## src/rtl/rgb_led_pkg.sv

```systemverilog
`default_nettype none
// ============================================================================
// Module  : rgb_led_pkg
// Brief   : Shared types and defaults for the RGB LED PWM driver.
// Revision: 1.0 - initial release
// ============================================================================
package rgb_led_pkg;

  // One flag per colour.
  typedef struct packed {
    logic r;
    logic g;
    logic b;
  } rgb_t;

  // Channel identifiers.
  typedef enum logic [1:0] {
    CH_R = 2'd0,
    CH_G = 2'd1,
    CH_B = 2'd2
  } rgb_ch_e;

  // Default PWM counter width.
  localparam int RGB_CNT_W_DEF = 4;

endpackage
`default_nettype wire

```

## src/rtl/rgb_pwm_channel.sv

```systemverilog
`default_nettype none
// ============================================================================
// Module  : rgb_pwm_channel
// Brief   : One LED channel. It synchronises the colour flag, latches the
//           enable at period boundaries, optionally fades the level, and
//           registers the PWM compare output.
//           Macro RGB_FADE_EN: when defined, the level ramps toward the
//           target by FADE_STEP per period.
// Revision: 1.0 - initial release
// ============================================================================
module rgb_pwm_channel
  import rgb_led_pkg::*;
#(
  parameter int CNT_W      = RGB_CNT_W_DEF,
  parameter bit ACTIVE_LOW = 1'b0,
  parameter int FADE_STEP  = 1
) (
  input  logic             clk,
  input  logic             rst_n,
  input  logic             flag_in,
  input  logic [CNT_W-1:0] cnt,
  input  logic             wrap,
  input  logic [CNT_W-1:0] duty_act,
  output logic             led
);

  logic             sync1;
  logic             sync2;
  logic             en;
  logic [CNT_W-1:0] tgt;
  logic [CNT_W-1:0] level;

  assign tgt = en ? duty_act : '0;

  // Two-flop synchroniser for the asynchronous colour flag.
  always_ff @(posedge clk or negedge rst_n) begin
    if (!rst_n) begin
      sync1 <= 1'b0;
      sync2 <= 1'b0;
    end else begin
      sync1 <= flag_in;
      sync2 <= sync1;
    end
  end

  // The enable changes only at the last count of a period, so no pulse is cut short.
  always_ff @(posedge clk or negedge rst_n) begin
    if (!rst_n)    en <= 1'b0;
    else if (wrap) en <= sync2;
  end

`ifdef RGB_FADE_EN
  localparam logic [CNT_W-1:0] STEP = CNT_W'(FADE_STEP);

  // Step the level toward the target once per period and stop exactly on the target.
  always_ff @(posedge clk or negedge rst_n) begin
    if (!rst_n) begin
      level <= '0;
    end else if (wrap) begin
      if (level < tgt)
        level <= ((tgt - level) > STEP) ? level + STEP : tgt;
      else if (level > tgt)
        level <= ((level - tgt) > STEP) ? level - STEP : tgt;
    end
  end
`else
  assign level = tgt;
`endif

  // Registered compare output. A level of MAX still leaves one off cycle per period.
  always_ff @(posedge clk or negedge rst_n) begin
    if (!rst_n) led <= ACTIVE_LOW;
    else        led <= (cnt < level) ^ ACTIVE_LOW;
  end

endmodule
`default_nettype wire

```

## src/rtl/rgb_led_pwm_driver.sv

```systemverilog
`default_nettype none
// ============================================================================
// Module  : rgb_led_pwm_driver
// Brief   : Three-channel PWM LED driver fed by the RGB decoder flags. It
//           owns the shared period counter and the duty registers. Duty and
//           enable changes take effect only at period boundaries.
//           Macro RGB_FADE_EN: when defined, each channel fades its level.
// Revision: 1.0 - initial release
// ============================================================================
module rgb_led_pwm_driver
  import rgb_led_pkg::*;
#(
  parameter int CNT_W        = RGB_CNT_W_DEF,
  parameter int DUTY_DEFAULT = 8,
  parameter bit ACTIVE_LOW   = 1'b0,
  parameter int FADE_STEP    = 1
) (
  input  logic             clk,
  input  logic             rst_n,
  input  logic             red_in,
  input  logic             green_in,
  input  logic             blue_in,
  input  logic [CNT_W-1:0] duty_in,
  input  logic             duty_load,
  output logic             led_r,
  output logic             led_g,
  output logic             led_b,
  output logic             pwm_wrap
);

  localparam logic [CNT_W-1:0] CNT_MAX  = '1;
  localparam logic [CNT_W-1:0] DUTY_RST = CNT_W'(DUTY_DEFAULT);

  logic [CNT_W-1:0] cnt;
  logic [CNT_W-1:0] duty_pend;
  logic [CNT_W-1:0] duty_act;
  logic             wrap;
  rgb_t             flags;
  rgb_t             leds;

  assign wrap     = (cnt == CNT_MAX);
  assign pwm_wrap = wrap;
  assign flags    = '{r: red_in, g: green_in, b: blue_in};
  assign led_r    = leds.r;
  assign led_g    = leds.g;
  assign led_b    = leds.b;

  // Free-running period counter. It wraps from MAX back to 0 naturally.
  always_ff @(posedge clk or negedge rst_n) begin
    if (!rst_n) cnt <= '0;
    else        cnt <= cnt + 1'b1;
  end

  // A load always updates the pending duty. The active duty changes only at
  // the wrap, and a load in the wrap cycle goes straight through.
  always_ff @(posedge clk or negedge rst_n) begin
    if (!rst_n) begin
      duty_pend <= DUTY_RST;
      duty_act  <= DUTY_RST;
    end else begin
      if (duty_load)
        duty_pend <= duty_in;
      if (wrap)
        duty_act <= duty_load ? duty_in : duty_pend;
    end
  end

  rgb_pwm_channel #(
    .CNT_W      (CNT_W),
    .ACTIVE_LOW (ACTIVE_LOW),
    .FADE_STEP  (FADE_STEP)
  ) u_ch_r (
    .clk      (clk),
    .rst_n    (rst_n),
    .flag_in  (flags.r),
    .cnt      (cnt),
    .wrap     (wrap),
    .duty_act (duty_act),
    .led      (leds.r)
  );

  rgb_pwm_channel #(
    .CNT_W      (CNT_W),
    .ACTIVE_LOW (ACTIVE_LOW),
    .FADE_STEP  (FADE_STEP)
  ) u_ch_g (
    .clk      (clk),
    .rst_n    (rst_n),
    .flag_in  (flags.g),
    .cnt      (cnt),
    .wrap     (wrap),
    .duty_act (duty_act),
    .led      (leds.g)
  );

  rgb_pwm_channel #(
    .CNT_W      (CNT_W),
    .ACTIVE_LOW (ACTIVE_LOW),
    .FADE_STEP  (FADE_STEP)
  ) u_ch_b (
    .clk      (clk),
    .rst_n    (rst_n),
    .flag_in  (flags.b),
    .cnt      (cnt),
    .wrap     (wrap),
    .duty_act (duty_act),
    .led      (leds.b)
  );

endmodule
`default_nettype wire

```

## config.mk

```make
export PLATFORM = asap7
export DESIGN_NAME = rgb_led_pwm_driver
export DESIGN_NICKNAME = d
export VERILOG_FILES = /design/src/rtl/rgb_led_pkg.sv /design/src/rtl/rgb_pwm_channel.sv /design/src/rtl/rgb_led_pwm_driver.sv
export SDC_FILE = /design/constraint.sdc
export NUM_CORES = 1
export LEC_CHECK = 0
export BUFFER_PORTS_ARGS = -buffer_cell BUFx2_ASAP7_75t_R
export CAP_MARGIN = 40
export CELL_PAD_IN_SITES_DETAIL_PLACEMENT = 0
export CELL_PAD_IN_SITES_GLOBAL_PLACEMENT = 1
export CORE_MARGIN = 0.5
export CORE_UTILIZATION = 40
export CORNER = WC
export DETAILED_ROUTE_END_ITERATION = 12
export PLACE_DENSITY = 0.78
export SKIP_CTS_REPAIR_TIMING = 1
export SKIP_LAST_GASP = 1
export SYNTH_ARGS = -nofsm -noshare
export SYNTH_HDL_FRONTEND = slang
export SYNTH_SLANG_ARGS = --single-unit
```

## constraint.sdc

```tcl
# times in ps, capacitances in fF
create_clock -name clk -period 350 [get_ports clk]
set_clock_uncertainty 5 [all_clocks]
set_input_delay 0 -clock clk [delete_from_list [all_inputs] [get_ports clk]]
set_output_delay 0 -clock clk [all_outputs]
set_load 5 [all_outputs]
```

==> impl_metrics.json <==
{
  "synth-async-reset-ratio": 1.00,
  "cts.sinks": 24,
  "n_antenna_cell": 0,
  "cp.required_ps": 392,
  "r2r_cells": 5,
  "crit_type": "register to register",
  "clk_path_buf_depth": 2,
  "finalSetupTns_ps": -40.4,
  "status": "complete, but fails checks",
  "grt_first_pass_wirelength_um": 326,
  "drc": 0,
  "initial_core_util": 0.426,
  "ant_nets": 0,
  "yosysSeqAreaShare": 0.640,
  "avgRoutedWirePerCell_um": 1.14,
  "syn_to_final_growth_pct": 39.9,
  "total_leakage_power_nw": 191,
  "drt_wl_total_um": 218,
  "slew_violations": 0,
  "htreeDepth": 1,
  "r2r_end": "u_ch_r.en",
  "cts-root-buf": "BUFx2",
  "rrSetupSlack_ps": -11,
  "grt_overflow": 0,
  "die_area_um2": 48.5,
  "die_x_um": 6.96,
  "hold_class": "primary input to async pin",
  "path_depth": 5,
  "fmax_mhz": 2770,
  "cp_slowest_stage_delay_ps": 125,
  "maxCapViolCount": 0,
  "netlist.area_leader.share": 0.640,
  "route.m3.wl_um": 118,
  "crit_start": "cnt[1]",
  "synthTopCellsByArea": "DFFASRHQNx1, OA21x2, INVx1",
  "port_buffers": 13,
  "nNetsFinal": 160,
  "yosys.area.top_type": "DFFASRHQNx1",
  "routed.top_layer": "M5",
  "fp.dieH_um": 6.96,
  "post-route-util": 0.596,
  "setup_viol": 5,
  "instances_no_fill": 191,
  "ir_drop_uv": 3570,
  "vias_per_cell": 4.66,
  "final.setup.worst_slack_ps": -10.6,
  "period_minus_slack_ps": 361,
  "endpoint_kind": "register",
  "grtUsageTotal": 0.0541,
  "cts_tree": "done",
  "m4WireLength_um": 14,
  "clock_latency_ps": 73,
  "synthesis.area_um2": 14.2,
  "finalCritPeriodShare": 1.03,
  "worstPathMaxFanout": 6,
  "rr_startpoint": "cnt[1]",
  "numCtsBuffers": 3,
  "violations": "negative setup slack",
  "std_cell_rows": 21,
  "largestRegisters": "cnt: 4 flops, duty_act: 4 flops, duty_pend: 4 flops",
  "slowest_stage": "DFFASRHQNx1",
  "drive_above_1_share": 0.517,
  "synthFlopType": "DFFASRHQNx1",
  "drt-m2-wl_um": 79,
  "dp_hpwl_um": 142,
  "crit_family": "flip-flops",
  "worstPathCellList": "OR3x1 > OR2x6 > INVx8 > BUFx2 > OA21x2",
  "yosysWarnings": 1,
  "gp_congestion": 0.475,
  "clkTransAtPathRegs_ps": 63,
  "fp.coreArea_um2": 33.4,
  "ys_ff_latch": 24,
  "drt_iter0_drc": 3,
  "crit_end": "u_ch_r.en",
  "drtPass1Iterations": 3,
  "start_kind": "register",
  "worst_pin_slew_ps": 159,
  "rsz0062_at_grt": "yes",
  "yosysUniqueCellTypes": 18,
  "hold_viol": 0,
  "grt_pass1_vias": 712,
  "crit_arrival_ps": 403,
  "syn_inst": 78,
  "vias": 890,
  "dpl.cell_count": 153,
  "synth.avg_cell_area_um2": 0.182,
  "powerDensity_mw_per_mm2": 5300,
  "ios": 14,
  "cp_num_buf_inv": 2,
  "grt_start_max_net_pins": 25,
  "slew_headroom": 0.503
}
[power by group]
group | total, mW | switching [mW] | internal [mW]
clock | 0.0331 | 0.0186 | 0.0145
sequential | 0.0548 | 0.00124 | 0.0535
combinational | 0.0175 | 0.00831 | 0.00911
total | 0.105 | 0.0282 | 0.0771
[kinds of logic (layout without fill, tap and decap cells)]
family | count (synthesis) | in the layout | synth area share
AO/OA/AOI/OAI | 18 | 18 | 0.144
flip-flops | 24 | 24 | 0.640
AND/OR/NAND/NOR | 14 | 14 | 0.0923
buffers and inverters | 19 | 67 | 0.0985
other | 1 | 24 | 0.00308
XOR/XNOR | 2 | 2 | 0.0226
[layer usage]
| metal | vias to the layer above | global-route usage |
|---|---|---|
| M2 | 494 | 0.118 |
| M3 | 31 | 0.107 |
| M5 | 0 | 0.0261 |
| M4 | 7 | 0.0172 |
| M7 | - | 0 |
| M6 | 0 | 0 |
| M1 | 358 | - |
[layout make-up]
cell class,instances,area [um2]
sequential,24,9.10
multi-input combinational,34,3.67
tie,24,1.05
timing repair buffer,48,3.69
tap,42,1.22
inverter,15,0.758
fill,171,13.5
clock buffer,4,0.394
[worst min path at each step]
stage | start | end | slack (ps) | depth (start not counted)
detailed placement | blue_in | u_ch_b.sync1 | 2 | 1
finish | rst_n | u_ch_b.sync1 | 5 | 4
CTS | blue_in | u_ch_b.sync1 | -91 | 1
global route | rst_n | duty_act[0] | 6 | 4
floorplan | rst_n | duty_act[3] | -48 | 0
global placement | green_in | u_ch_g.sync1 | 2 | 1
[metrics by stage]
| step | area [um2] | hold WS (ps) | setup WS, ps | power, mW |
|---|---|---|---|---|
| after global placement | 16.8 | 1.85 | 29.9 | 0.0694 |
| final | 19.9 | 4.95 | -10.6 | 0.105 |
| after global routing | 19.9 | 6.41 | -18.3 | 0.109 |
| after floorplan | 15.2 | -47.8 | 16.9 | 0.0669 |
| after detailed placement | 16.8 | 1.88 | 22.2 | 0.0695 |
| after CTS | 17.2 | -90.6 | -48.8 | 0.101 |
[worst register-to-register path: stages (launching register included)]
cell and delay [ps]:
DFFASRHQNx1 125, OR3x1 61, OR2x6 50, INVx8 16
BUFx2 40, OA21x2 38
[cells in the mapped netlist (2+ instances only)]
cell	count
AO21x2	4
XOR2x2	2
INVx1	14
AND2x2	5
NAND2x1	7
OA21x2	7
BUFx6f	3
OA211x2	3
DFFASRHQNx1	24
[placed cells by master, fill, tap and decap left out, drive strengths merged]
master / instances
BUF: 52
DFFASRHQN: 24
TIEHI: 24
INV: 15
NAND2: 7
OA21: 7
AND2: 5
AO21: 4
OA211: 3
XOR2: 2
OR3: 1
OAI21: 1
AO22: 1
OA22: 1
AO222: 1
OR2: 1
No activity file was read; power rests on OpenSTA's default activity.
